## config.mk

```make
export PLATFORM = ihp-sg13g2
export DESIGN_NAME = jtag_scan_master
export DESIGN_NICKNAME = d
export VERILOG_FILES = /design/src/rtl/jtag_scan_master.sv
export SDC_FILE = /design/constraint.sdc
export NUM_CORES = 1
export LEC_CHECK = 0
export ABC_AREA = 1
export ABC_CLOCK_PERIOD_IN_PS = 3000
export BUFFER_PORTS_ARGS = -buffer_cell sg13g2_buf_2
export CORE_ASPECT_RATIO = 1.75
export CORE_MARGIN = 20
export CORE_UTILIZATION = 50
export DETAILED_ROUTE_END_ITERATION = 16
export PLACE_DENSITY_LB_ADDON = 0.3
export SYNTH_ARGS = -nofsm -noshare
export SYNTH_HDL_FRONTEND = slang
export SYNTH_SLANG_ARGS = --single-unit
```

## constraint.sdc

```tcl
create_clock -name clk_i -period 3 [get_ports clk_i]
set_input_delay 0.45 -clock clk_i [delete_from_list [all_inputs] [get_ports clk_i]]
set_output_delay 0.45 -clock clk_i [all_outputs]
set_load 0.05 [all_outputs]
```

## src/rtl/jtag_scan_master.sv

```systemverilog
// JTAG initiator: turns request words into complete TAP walks (TLR, IR scan, DR scan, run-idle).
// Optional JTAG_MASTER_AUTO_RESET_EN: issue a silent TLR walk after reset release.

module jtag_scan_master #(
   parameter int unsigned DATA_W  = 32,
   parameter int unsigned CLK_DIV = 2,
   localparam int unsigned LEN_W  = $clog2(DATA_W)
) (
   input  logic              clk_i,
   input  logic              rst_ni,
   input  logic              req_valid_i,
   output logic              req_ready_o,
   input  logic [1:0]        req_op_i,
   input  logic [LEN_W-1:0]  req_len_i,
   input  logic [DATA_W-1:0] req_data_i,
   output logic              rsp_valid_o,
   output logic [DATA_W-1:0] rsp_data_o,
   output logic              tck_o,
   output logic              tms_o,
   output logic              tdi_o,
   input  logic              tdo_i
);

   localparam int unsigned CNT_W    = (LEN_W > 3) ? LEN_W : 3;
   localparam logic [7:0]  DIV_LAST = 8'(CLK_DIV - 1);

   localparam logic [1:0] OP_TLR = 2'b00;
   localparam logic [1:0] OP_IR  = 2'b01;
   localparam logic [1:0] OP_DR  = 2'b10;
   localparam logic [1:0] OP_RUN = 2'b11;

   typedef enum logic [2:0] {StBoot, StIdle, StPre, StShift, StPost} state_e;

   state_e            state_q, state_d;
   logic [1:0]        op_q, op_d;
   logic [LEN_W-1:0]  len_q, len_d;
   logic [CNT_W-1:0]  cnt_q, cnt_d, cnt_m1;
   logic [DATA_W-1:0] data_q, data_d;
   logic [DATA_W-1:0] cap_q, cap_d;
   logic [DATA_W-1:0] rsp_data_q, rsp_data_d;
   logic [7:0]        div_q, div_d;
   logic              tck_q, tck_d;
   logic              tms_q, tms_d;
   logic              tdi_q, tdi_d;
   logic              rsp_valid_q, rsp_valid_d;
   logic              quiet_q, quiet_d;
   logic              busy, tick, rise, fall, finish;
   logic [LEN_W-1:0]  bit_idx;

   assign busy    = (state_q == StPre) || (state_q == StShift) || (state_q == StPost);
   assign tick    = (div_q == DIV_LAST);
   assign rise    = busy & tick & ~tck_q;
   assign fall    = busy & tick & tck_q;
   assign cnt_m1  = cnt_q - 1'b1;
   // Shift counter runs n-1..0, so the bit position is its distance from the top.
   assign bit_idx = len_q - cnt_q[LEN_W-1:0];

   always_comb begin
      state_d     = state_q;
      op_d        = op_q;
      len_d       = len_q;
      cnt_d       = cnt_q;
      data_d      = data_q;
      cap_d       = cap_q;
      div_d       = div_q;
      tck_d       = tck_q;
      tms_d       = tms_q;
      tdi_d       = tdi_q;
      rsp_valid_d = 1'b0;
      rsp_data_d  = rsp_data_q;
      quiet_d     = quiet_q;
      finish      = 1'b0;

      if (busy) begin
         div_d = tick ? 8'd0 : div_q + 8'd1;
         if (tick) begin
            tck_d = ~tck_q;
         end
      end

      if (rise && (state_q == StShift)) begin
         cap_d[bit_idx] = tdo_i;
      end

      unique case (state_q)
         StBoot: begin
`ifdef JTAG_MASTER_AUTO_RESET_EN
            state_d = StPre;
            op_d    = OP_TLR;
            cnt_d   = CNT_W'(5);
            cap_d   = '0;
            div_d   = 8'd0;
            tms_d   = 1'b1;
            tdi_d   = 1'b0;
            quiet_d = 1'b1;
`else
            state_d = StIdle;
`endif
         end

         StIdle: begin
            if (req_valid_i) begin
               state_d = StPre;
               op_d    = req_op_i;
               len_d   = req_len_i;
               data_d  = req_data_i;
               cap_d   = '0;
               div_d   = 8'd0;
               tdi_d   = 1'b0;
               quiet_d = 1'b0;
               unique case (req_op_i)
                  OP_TLR: begin cnt_d = CNT_W'(5);         tms_d = 1'b1; end
                  OP_IR:  begin cnt_d = CNT_W'(3);         tms_d = 1'b1; end
                  OP_DR:  begin cnt_d = CNT_W'(2);         tms_d = 1'b1; end
                  OP_RUN: begin cnt_d = CNT_W'(req_len_i); tms_d = 1'b0; end
                  default: ;
               endcase
            end
         end

         // Walk from RTI to Shift-xR, or the whole TLR / run-idle sequence.
         StPre: begin
            if (fall) begin
               if (cnt_q != '0) begin
                  cnt_d = cnt_m1;
                  if (op_q == OP_TLR) begin
                     tms_d = (cnt_m1 != '0);
                  end else if (op_q == OP_RUN) begin
                     tms_d = 1'b0;
                  end else begin
                     tms_d = (cnt_m1 >= CNT_W'(2));
                  end
               end else if ((op_q == OP_TLR) || (op_q == OP_RUN)) begin
                  finish = 1'b1;
               end else begin
                  state_d = StShift;
                  cnt_d   = CNT_W'(len_q);
                  tms_d   = (len_q == '0);
                  tdi_d   = data_q[0];
               end
            end
         end

         StShift: begin
            if (fall) begin
               if (cnt_q != '0) begin
                  cnt_d  = cnt_m1;
                  data_d = data_q >> 1;
                  tdi_d  = data_d[0];
                  tms_d  = (cnt_q == CNT_W'(1));
               end else begin
                  state_d = StPost;
                  cnt_d   = CNT_W'(1);
                  tms_d   = 1'b1;
                  tdi_d   = 1'b0;
               end
            end
         end

         // Exit1 -> Update (TMS 1) -> RTI (TMS 0).
         StPost: begin
            if (fall) begin
               if (cnt_q != '0) begin
                  cnt_d = '0;
                  tms_d = 1'b0;
               end else begin
                  finish = 1'b1;
               end
            end
         end

         default: state_d = StIdle;
      endcase

      if (finish) begin
         state_d     = StIdle;
         tms_d       = 1'b0;
         tdi_d       = 1'b0;
         quiet_d     = 1'b0;
         rsp_valid_d = ~quiet_q;
         if (!quiet_q) begin
            rsp_data_d = cap_q;
         end
      end
   end

   always_ff @(posedge clk_i or negedge rst_ni) begin
      if (!rst_ni) begin
         state_q     <= StBoot;
         op_q        <= OP_TLR;
         len_q       <= '0;
         cnt_q       <= '0;
         data_q      <= '0;
         cap_q       <= '0;
         div_q       <= 8'd0;
         tck_q       <= 1'b0;
         tms_q       <= 1'b1;
         tdi_q       <= 1'b0;
         rsp_valid_q <= 1'b0;
         rsp_data_q  <= '0;
         quiet_q     <= 1'b0;
      end else begin
         state_q     <= state_d;
         op_q        <= op_d;
         len_q       <= len_d;
         cnt_q       <= cnt_d;
         data_q      <= data_d;
         cap_q       <= cap_d;
         div_q       <= div_d;
         tck_q       <= tck_d;
         tms_q       <= tms_d;
         tdi_q       <= tdi_d;
         rsp_valid_q <= rsp_valid_d;
         rsp_data_q  <= rsp_data_d;
         quiet_q     <= quiet_d;
      end
   end

   assign req_ready_o = (state_q == StIdle);
   assign rsp_valid_o = rsp_valid_q;
   assign rsp_data_o  = rsp_data_q;
   assign tck_o       = tck_q;
   assign tms_o       = tms_q;
   assign tdi_o       = tdi_q;

endmodule

```

==> results.md, run 1 <==
- The checks that failed: max-fanout violations.
- The count of unique library cells instantiated by Yosys is 28.
- The routed design has 20,700 µm of wire.
- From bottom edge to top edge, the die measures 243 µm.
- In the final layout, the share of cells above drive strength 1 is 16.1%.
- The via count of the first global-routing pass is 5,311.
- The number of sinks handled by clock tree synthesis is 123.
- The area of the die is 37,900 µm².
- The well tap count is 0.
- The part of the Yosys area used for sequential elements is 51.1%.
- The final hold violation count is 0.
- The number of nets in the final layout is 1,016.
- The flow ran to the end, but the final reports show violations.
- The repair_antennas step left the layout with diodes totalling 0.
- In this run the power density over the cells is 475 nW/µm².
- In this run the standard cell core region covers 23,200 µm².
- Traced cell by cell, the critical path runs through inv_1, nand2_1, nor2_2, nand2_1, nand2_1, nor2b_1, nand2_2, buf_1, buf_1, buf_1, buf_1, o21ai_1.
- The slowest stage of the critical path is the sg13g2_dfrbpq_1 cell.
- The critical path in this run is classified as reg -> reg.
- The clock passes through at most 3 buffers.
- Yosys instantiated no cell more often than sg13g2_nand2_1.
- After layout, the minimum clock period comes to 1910 ps.
- Row generation in the floorplan step produced 53 rows.
- The first global-routing pass estimated between 30,000 and 40,000 µm of wire.
- The highest attainable clock frequency is 525 MHz.
- OpenSTA, run right after detailed placement, puts the worst setup slack at 1120 ps.
- The routed layout has 5,537 vias.
- Across all register-to-register paths, the minimum setup slack is around 1100 ps.
- After legalization and detailed placement, the total HPWL measured 15,800 µm.
- The cell seen most often among critical-path stages is sg13g2_buf_1.
- The class of the tightest hold or removal check is in -> reg.
- STA classifies the critical path endpoint as a flop.
- After synthesis, the cell types taking the most area are sg13g2_dfrbpq_1, sg13g2_nand2_1, sg13g2_o21ai_1.
- The maximum number of pins on one net before global-route repair is 17.
- The max-cap violation count is 0.
- The number of hold buffers added after CTS was 0.
- During I/O placement, the number of pins put on the boundary was 80.
- The final antenna-violating net count is 0.
- The detailed-route vias per instance is 5.67.
- The area growth from synthesis to layout is 19.5%.
- The net count after synthesis is 857.
- The average wire per cell in the routed design is ~21 µm.
- The worst register-to-register path ends at rsp_data_o[17].
- The number of remaining DRC errors is 0.
- The commonest cells after synthesis are sg13g2_nand2_1, sg13g2_dfrbpq_1, sg13g2_o21ai_1.
- In this run the cell area of the synthesized design comes to about 12,000 µm².
- The clock latency at the later pin of the worst-skew pair is 360 ps.
- On the final layout, the worst clock skew is 5.96 ps.
- In this run, synthesis produced a sequential element count of between 100 and 150.
- The number of pins exceeding their max-slew limit in the final report is 0.
- The count of buffers added by post-CTS timing repair for setup is 0.
- The critical hold path startpoint is req_data_i[31].
- The number of fill cells is 1,313.
- For this run, the detailed router's first-pass iteration total came to 4.
- The final total power is 6690 µW.
- The count of final setup violators is 0.
- For this run, the slowest stage of the critical path takes roughly 220 ps.
- The element type at the critical path start is a flop.
- In the final timing run, aggregate negative setup slack is 0 ps.
- The initial utilization of the core area, before any placement, comes to 50.8%.
- The aggregate global routing overflow is 0.
- Synthesis handed over a netlist of slightly above 800 instances.
- Headroom to the max-slew limit came out at 85.0%.
- Tracing the worst setup path back leads to its startpoint at state_q[2].
- The number of cells on the worst reg-to-reg path is 12.
- The worst vdd rail ir drop is between 0.015 and 0.02 V.
- The worst-margin pin slew is 375 ps.
- After clock tree synthesis, the clock-pin slew on the worst setup and hold paths is roughly 30 ps.
- Along the worst path, the maximum fanout reaches 8.
- The portion of the clock cycle consumed by the worst path in the final layout is 63.5%.
- The largest area contributor in the synthesized netlist is sg13g2_dfrbpq_1.
- Buffers inserted during clock tree synthesis total 49.
- Clock tree synthesis selected as its root buffer the cell sg13g2_buf_8.
- At the end of routability-driven placement, the weighted congestion stood at 0.521.
- Setup repair after global routing left no endpoint under its margin.
- The path with the worst hold slack has its endpoint at data_q[31].
- The initial antenna violation count was 0.
- The count of synthesis-stage warnings from yosys is 1.
- In this run the horizontal extent of the chip is approximately 160 µm.
- The post-cts gate resize count is 0.
- After the first detailed-routing iteration, the DRC count stood at slightly below 300.
- The number of max-fanout violations in the final report is 1.
- At the worst endpoint, the required time is about 3200 ps.
- Across all setup checks in the final design, the least slack found is 1090 ps.
- The worst reg2reg path startpoint is state_q[2].
- The data arrival time of the critical path is 2130 ps.
- Global routing used 7.62% of the available tracks across all layers.
- TritonCTS built the clock tree.
- The share of synthesized area in the top cell type comes to about half.
- The deepest level of the CTS H-tree is 5.
- The number of cells on the worst hold path is 3.
- Port buffering added 79 buffers.
- Summed over all cells, the static leakage comes to approximately 0.64 µW.
- The post-synthesis area per instance is 14.5 µm².
- The most used flip-flop cell after synthesis is sg13g2_dfrbpq_1.
## power breakdown
group | internal [µW] | switching (µW) | total (µW)
logic | 492 | 1180 | 1670
registers | 2710 | 109 | 2820
clock network | 1580 | 616 | 2200
total | 4780 | 1900 | 6690
## metrics by stage
stage | std cells | hold WS, ps | area [µm²] | utilization, %
floorplan | 814 | 278 | 11800 | -
global placement | 922 | 277 | 12500 | 54.1
detailed placement | 922 | 281 | 12500 | 54.1
CTS | 976 | 255 | 14100 | 60.7
global route | 976 | 249 | 14100 | 60.7
finish | 976 | 267 | 14100 | 60.7
## worst max-delay path by stage
stage	to	slack (ps)	cells past startpoint
6_report	rsp_data_o[17]	1090	12
3_3_place_gp	rsp_data_o[18]	1140	12
5_1_grt	rsp_data_o[17]	850	13
3_5_place_dp	rsp_data_o[18]	1120	12
4_1_cts	rsp_data_o[17]	1090	12
2_1_floorplan	data_q[10]	1350	8
## metal layers
layer   wire length (µm)  GRT usage, %  vias to the layer above
Metal3              8670          11.1                      130
Metal4               811             0                        0
Metal5                 0             0                        -
Metal2             11300          20.4                     2369
Metal1                 -             -                     3038
## registers in the layout, indices dropped and copies added (netlist names)
signal and flops:
state_q 3, div_q 8, tms_o 1, rsp_valid_o 1, cnt_q 5, op_q 2
tck_o 1, tdi_o 1, cap_q 32, rsp_data_o 32, data_q 32, len_q 5
## critical path, delay by kind of cell, from the launching register on
family                 cells  cell delay (ps)
flip-flops                 1              220
buffers and inverters      5              670
AND/OR/NAND/NOR            6              770
AO/OA/AOI/OAI              1              110
## cell type report
| class | instances | area, µm² | area share [%] |
|---|---|---|---|
| Timing Repair Buffer | 157 | 1290 | 9.17 |
| Inverter | 105 | 579 | 4.11 |
| Multi-Input combinational cell | 537 | 4650 | 33.0 |
| Sequential cell | 123 | 6030 | 42.8 |
| Clock inverter | 5 | 27.2 | 0.193 |
| Clock buffer | 49 | 1500 | 10.7 |
## cell families after synthesis
kind of cell | after synthesis | synth area share, %
xor+xnor | 9 | 1.11
compound gates | 130 | 10.1
mux | 1 | 0.154
simple gates | 397 | 28.1
buf+inv | 154 | 9.39
flops | 123 | 51.1
## cell usage in the layout (no fill, tap or decap), types with 2 or more instances in the layout
master,instances
sg13g2_buf_1,74
sg13g2_nand2_2,9
sg13g2_buf_16,16
sg13g2_buf_2,83
sg13g2_nand2b_1,4
sg13g2_nor2b_1,31
sg13g2_nand3b_1,2
sg13g2_xor2_1,2
sg13g2_xnor2_1,7
sg13g2_buf_8,33
sg13g2_nor3_2,4
sg13g2_dfrbpq_1,123
sg13g2_a22oi_1,4
sg13g2_nor2_1,37
sg13g2_nand2_1,206
sg13g2_nor3_1,12
sg13g2_inv_1,108
sg13g2_a21oi_1,9
sg13g2_o21ai_1,116
sg13g2_nor2b_2,7
sg13g2_nor2_2,3
sg13g2_nand4_1,33
sg13g2_nand3_1,48
(Power assumes the default switching activity.)
==> inputs of run 2 (changes only) <==
Settings changed: ABC_CLOCK_PERIOD_IN_PS 3000 to 1770.
Clock period 3 ns to 1.77 ns, I/O delays scaled along.
==> results.md, run 2 (synthesis gave the netlist of run 1 again) <==
- The run finished, with violations left.
- The final reports fail on max-fanout violations.
- The total CTS buffers is 49.
- The total I/O pin count is 80.
- The placed instances occupy a cell area of approximately 13,000 µm².
- The portion of the clock cycle consumed by the worst path in the final layout is 89.5%.
- Between clock sinks in the finished design, the worst skew comes to 5.87 ps.
- During tapcell insertion the tool placed 0 well taps.
- The first TritonRoute pass finished after 5 iterations.
- After global routing, the most crowded layer is Metal2.
- Detailed routing inserted a total of about 5,800 vias.
- The number of max-fanout violations in the final report came to 1.
- The top cell types in the final layout, fill and taps aside, are sg13g2_nand2_1, sg13g2_dfrbpq_1, sg13g2_o21ai_1, sg13g2_inv_1, sg13g2_buf_2.
- The finished cells cover 14,300 µm².
- At the worst endpoint, the arrival time is 1810 ps.
- The standard-cell row count is 53.
- In this run the worst path has a maximum fanout of 8.
- IR analysis of the VDD net gives a maximum drop of around 0.011 V.
- The area of the die is 37,900 µm².
- For the worst setup path, the data required time is 2000 ps.
- The number of DRC markers after the initial detailed-route iteration is 340.
- The critical path endpoint category is a flop.
- The clock transition at the registers of the reported paths is 20 ps.
- The first global-routing pass estimated 35,000 µm of wire.
- After layout, the worst setup slack is 186 ps.
- For this block, the routed nets add up to 21,900 µm of wire.
- The total routing resource utilization after global routing is 8.08%.
- In the routed layout, each cell is associated on average with a via count of slightly below 6.
- In this run the remaining antenna-violating nets after routing total 0.
- After routing, the total negative slack on setup checks comes to 0 ps.
- The die extent in y is between 200 and 250 µm.
- Global routing used 11.2% of the available Metal3 tracks.
- The estimated wirelength of the detail-placed design is 16,700 µm.
- In this run the tool buffered the top-level ports with 79 buffer cells.
- Dividing total power by cell area gives a power density of 805 nW/µm².
- Dividing the detail-routed wire length by the instance count gives 21.9 µm.
- The number of sinks handled by clock tree synthesis is 123.
- The number of fill cells is 1,241.
- The worst pin sits at a relative slew slack of 90.2%.
- The aggregate global routing overflow is 0.
- After detailed routing, the number of remaining DRC violations is 0.
- The final hold violation count came to 0.
- The worst-margin pin slew is 246 ps.
- Leaving out fill and tap cells, the most frequent cell in the layout is sg13g2_nand2_1.
- The fraction of final layout cells with drive strength greater than 1 is 17.0%.
- The worst setup path is launched from a flop.
- The count of final setup violators is 0.
- Setup repair after global routing left no endpoint under its margin.
- The H-tree generated during clock tree synthesis spans 5 levels.
- The leakage component of the power is between 0.6 and 0.7 µW.
- Relative to the synthesized area, the layout overhead comes to 21.5%.
- The class of the tightest hold or removal check is in -> reg.
- Across the run, the number of max-cap violations was 0.
- Buffers inserted to repair hold after CTS numbered 0.
- The highest attainable clock frequency is 631 MHz.
- The via count of the first global-routing pass is 5,558.
- Counting I/O delays and the setup requirement, the final critical path takes roughly 1600 ps.
- The Metal4 global-route usage is 0.121%.
- The congestion estimate from routability-driven global placement came to between 0.5 and 0.6.
- The number of pins exceeding their max-slew limit in the final report came to 0.
- The largest buffer count on any clock path is 3.
- The clock latency at the later pin of the worst-skew pair is ~360 ps.
- The maximum number of pins on one net before global-route repair is 17.
- The starting density of the core is approximately half.
- From left edge to right edge, the die measures about 160 µm.
- The core region is 23,200 µm².
- At the end of the flow, the number of nets in the layout was 1,040.
- The Metal2 usage is 22.3%.
- In this run the clock root is driven by a sg13g2_buf_8.
- The initial antenna violation count is 0.
- The setup slack after placement is 123 ps.
- The worst setup path is of the reg -> reg kind.
- The TritonCTS clock tree is built.
- The repair_antennas step left the layout with diodes totalling 0.
[run 2: changes by cell type in the layout (fill, tap and decap cells not counted)]
cell,delta
sg13g2_nand2_2,+2
sg13g2_buf_4,+5
sg13g2_nand2_1,-2
sg13g2_buf_8,+1
sg13g2_buf_1,+13
sg13g2_buf_2,+5
[run 2: repair_timing]
item / CTS / global route
resized for setup: 0 / 3
setup buffers: 0 / 3
setup endpoints to repair: 0 / 30
[run 2: layout make-up]
type / instances / area (µm²) / share of cell area (%)
clock inverter: 5 / 27.2 / 0.190
clock buffer: 49 / 1500 / 10.5
inverter: 105 / 579 / 4.04
timing repair buffer: 181 / 1530 / 10.7
multi-input combinational: 537 / 4660 / 32.5
sequential: 123 / 6030 / 42.1
[run 2: report_power, final]
group	internal [µW]	switching [µW]	total, µW
Clock	2680	1040	3720
Combinational	936	2090	3020
Sequential	4590	186	4780
[run 2: through the flow]
step / util [%] / hold slack [ps] / total power, µW / cells
5_1_grt: 61.8 / 81.4 / 12100 / 1000
3_5_place_dp: 54.9 / 281 / 7760 / 943
3_3_place_gp: 54.9 / 279 / 7720 / 943
4_1_cts: 61.5 / 70.7 / 11500 / 997
2_1_floorplan: - / 278 / 7030 / 814
6_report: 61.8 / 83.1 / 11500 / 1000
[run 2: final timing paths]
check | end | cells after the start | slack (ps) | startpoint
setup / recovery | cap_q[14] | 12 | 190 | state_q[2]
hold / removal | data_q[31] | 3 | 80 | req_data_i[31]
setup reg to reg | cap_q[14] | 12 | 190 | state_q[2]
hold reg to reg | rsp_data_o[19] | 2 | 290 | rsp_data_o[19]
max in group asynchronous | rsp_data_o[4] | 3 | 1090 | rst_ni
min in group asynchronous | len_q[2] | 2 | 290 | rst_ni
[run 2: layer usage]
layer / wire length, µm / part of all wire [%]
Metal4: 991 / 4.5
Metal5: 0 / 0
Metal3: 8780 / 40
Metal2: 12100 / 55
[run 2: critical path, cell delays in order (launching register included)]
cell             delay (ps)
sg13g2_dfrbpq_1         240
sg13g2_nand2_2           80
sg13g2_nand2_2           40
sg13g2_nand3_1          120
sg13g2_nor2b_2          140
sg13g2_nand3_1          120
sg13g2_buf_4            110
sg13g2_nor3_2            70
sg13g2_buf_1            180
sg13g2_nand4_1          170
sg13g2_nand2_1           60
sg13g2_nand2_1           50
sg13g2_nor2b_1           70
==> inputs of run 3 (changes only) <==
Settings changed: PLACE_DENSITY from default to 0.81, PLACE_DENSITY_LB_ADDON 0.3 to default.
==> results.md, run 3 (synthesis gave the netlist of run 1 again) <==
- The flow ran to the end, but the final reports show violations.
- The checks that failed: max-fanout violations.
- In this run the vertical extent of the chip is 243 µm.
- The horizontal die dimension is roughly 160 µm.
- The total I/O pin count is 80.
- The max-cap violation count is 0.
- The final hold violation count is 0.
- For this configuration, the core starts out at a cell density of around half.
- The deepest level of the CTS H-tree is 5.
- Per report_power, the sequential group accounts for between 40% and 50% of the total.
- The finished cells cover 14,400 µm².
- Together, buffers and inverters on the worst path number 1.
- Cells fill 62.1% of the core in the end.
- The timing startpoint of the critical path is div_q[7].
- The worst setup path is launched from a flop.
- The first detailed-routing pass took 5 iterations.
- The count of buffers from port buffering is 79.
- The count of hold buffers inserted by post-cts repair is 0.
- The worst reg2reg path startpoint is div_q[7].
- The proportion of total power due to net switching is 29.3%.
- The via count of the first global-routing pass is 5,835.
- In this run the clock root is driven by a sg13g2_buf_8.
- The signal on the critical path passes through nor2_1, nand2_1, nor2_1, nor2b_2, nand2_1, a22oi_1, nand2_1, nor2_1, buf_2, nand2_1, o21ai_1.
- The worst-margin pin slew is 306 ps.
- The placer's final routability congestion estimate is 0.490.
- Relative to the synthesized area, the layout overhead comes to 22.3%.
- Clock skew on the completed layout was measured at 5.47 ps.
- The cell internal power dissipation is between 8000 and 9000 µW.
- The worst register-to-register path has a depth of 11.
- The setup slack after placement is 147 ps.
- The first global-routing pass estimated approximately 37,000 µm of wire.
- The highest-utilization routing layer at the global route stage is Metal2.
- The placed standard-cell area is 12,800 µm².
- The worst register-to-register path ends at cnt_q[3].
- Summed over all nets, wire length on Metal3 after detailed routing comes to slightly below 9000 µm.
- Leaving out fill and tap cells, the most frequent cell in the layout is sg13g2_nand2_1.
- The cell family contributing the most delay on the critical path is simple AND/OR/NAND/NOR gates.
- The critical path endpoint category is a flop.
- The antenna diode count is 0.
- Including well taps, the total number of placed cells is 953.
- The min-delay analysis places its worst path in the category in -> reg.
- After filler insertion, the fill cell instance count of the layout stands at 1,227.
- The count of final setup violators is 0.
- The detailed router finished its first iteration with 429 violations.
- The clock transition at the registers of the reported paths is 20 ps.
- For this run, global-route usage on Metal3 was measured as 11.0%.
- The estimated wirelength of the detail-placed design is around 18,000 µm.
- The Metal2 wire length is 13,300 µm.
- Global routing consumed, on the Metal2 layer, 24.9% of the routing resources.
- The critical hold path startpoint is req_data_i[31].
- The terminating pin of the worst hold path is data_q[31].
- The type of the worst setup path is reg -> reg.
- The Metal4 global-route usage is 0.424%.
- The peak fanout along the critical path is 8.
- The worst hold path was traced through 3 stages.
- The detailed-route vias per instance is 6.04.
- In the finished design, the share of the clock period the worst path needs comes to between 90% and 100%.
- For this floorplan the total number of well-tap instances is 0.
- The detail route stage leaves a number of antenna-violating nets equal to 0.
- Across every metal layer, demand over resource in global routing totals 8.66%.
- The minimum clock period is 1670 ps.
- The core region is roughly 23,000 µm².
- In the layout the commonest cells are sg13g2_nand2_1, sg13g2_dfrbpq_1, sg13g2_o21ai_1, sg13g2_inv_1, sg13g2_buf_1.
- At the worst endpoint, the required time is 1990 ps.
- The maximum number of pins on one net before global-route repair is 17.
- Detailed routing placed a total of between 1500 and 2000 µm of wire on Metal4.
- The final layout contains routed wiring with a total length of 23,700 µm.
- In this run, the combinational gates consume 27.7% of the power.
- Cells with a size suffix above 1 make up 16.9% of the layout.
- The aggregate global routing overflow is 0.
- Setup slack closes at 104 ps.
- The initial antenna violation count is 0.
- The final route contains between 6,000 and 7,000 vias.
- The clock network is responsible for 31.7% of the overall power.
- The analysis attributes to net switching a power of around 3400 µW.
- The number of nets in the final layout is 1,049.
- The highest attainable clock frequency is about 600 MHz.
- The setup check on the worst reg-to-reg path leaves a slack of 100 ps.
- The worst vdd rail ir drop is 0.0164 V.
- The total CTS buffers is 49.
- The data arrival time of the critical path is 1890 ps.
- The largest stage delay on the critical path is 200 ps.
- The largest buffer count on any clock path is 3.
- The number of max-fanout violations in the final report is 1.
- The slowest stage of the critical path belongs to the cell sg13g2_dfrbpq_1.
- The total power divided by cell area is 817 nW/µm².
- The cell seen most often among critical-path stages is sg13g2_nand2_1.
- The number of pins exceeding their max-slew limit in the final report is 0.
- In the routed design, unresolved DRC markers number 0.
- The clock latency at the later pin of the worst-skew pair is 360 ps.
- Row generation in the floorplan step produced between 50 and 60 rows.
- The floorplan step defined a die boundary enclosing 37,900 µm².
- After detailed routing, the average wire length per cell comes to 23.4 µm.
- The clock net in this run drives a total of ~120 sinks.
- The finished layout holds 1,009 standard cells, fillers aside.
- The TritonCTS clock tree is built.
- The leakage component of the power is 0.641 µW.
- The worst slew slack as a fraction of its limit is 87.8%.
run 3: cell types whose count changed in the layout (fill, tap and decap cells not counted):
cell            change
sg13g2_nor2_2       +2
sg13g2_nor2_1       -2
sg13g2_buf_1       +11
sg13g2_nand2_1      -1
sg13g2_buf_4        -3
sg13g2_buf_2        -1
sg13g2_buf_8        +2
sg13g2_nand2_2      +1
run 3: cell type report:
cell class / instances / area [µm²] / area share [%]
sequential: 123 / 6030 / 41.8
inverter: 105 / 579 / 4.02
clock inverter: 5 / 27.2 / 0.189
timing repair buffer: 190 / 1600 / 11.1
multi-input combinational: 537 / 4670 / 32.4
clock buffer: 49 / 1500 / 10.4
run 3: how the worst max path moves through the flow:
stage / end / slack, ps / cells after the start
after CTS: cnt_q[3] / 100 / 11
after floorplan: data_q[10] / 120 / 8
after global placement: cnt_q[3] / 150 / 12
after global routing: div_q[7] / -50 / 13
final: cnt_q[3] / 100 / 11
after detailed placement: cap_q[29] / 150 / 12
run 3: through the flow:
stage / setup TNS (ps) / hold slack [ps] / power, µW
after floorplan: 0 / 278 / 7030
after global placement: 0 / 278 / 7840
after detailed placement: 0 / 281 / 7920
after CTS: 0 / 71.1 / 11700
after global routing: -102 / 77.7 / 12300
final: 0 / 85.7 / 11800
run 3: power groups by stage:
stage / clock network [µW] / registers, µW / logic (µW)
after floorplan: 0 / 4760 / 2270
after global placement: 0 / 4800 / 3050
after detailed placement: 0 / 4810 / 3110
after CTS: 3760 / 4790 / 3160
after global routing: 3910 / 4820 / 3610
final: 3730 / 4790 / 3260
run 3: repair_timing:
action	CTS	global route
gates resized for setup	0	7
endpoints found under the setup margin	0	31
setup buffers	0	2
run 3: per-layer routing:
layer	up-vias	part of all wire [%]
Metal1	3110	-
Metal2	2715	56
Metal3	267	37
Metal4	0	7.3
Metal5	-	0
run 3: worst reg2reg max path: stages (launching register included):
cell and delay, ps:
sg13g2_dfrbpq_1 200, sg13g2_nor2_1 100, sg13g2_nand2_1 90, sg13g2_nor2_1 110, sg13g2_nor2b_2 150, sg13g2_nand2_1 130
sg13g2_a22oi_1 170, sg13g2_nand2_1 140, sg13g2_nor2_1 170, sg13g2_buf_2 170, sg13g2_nand2_1 70, sg13g2_o21ai_1 50
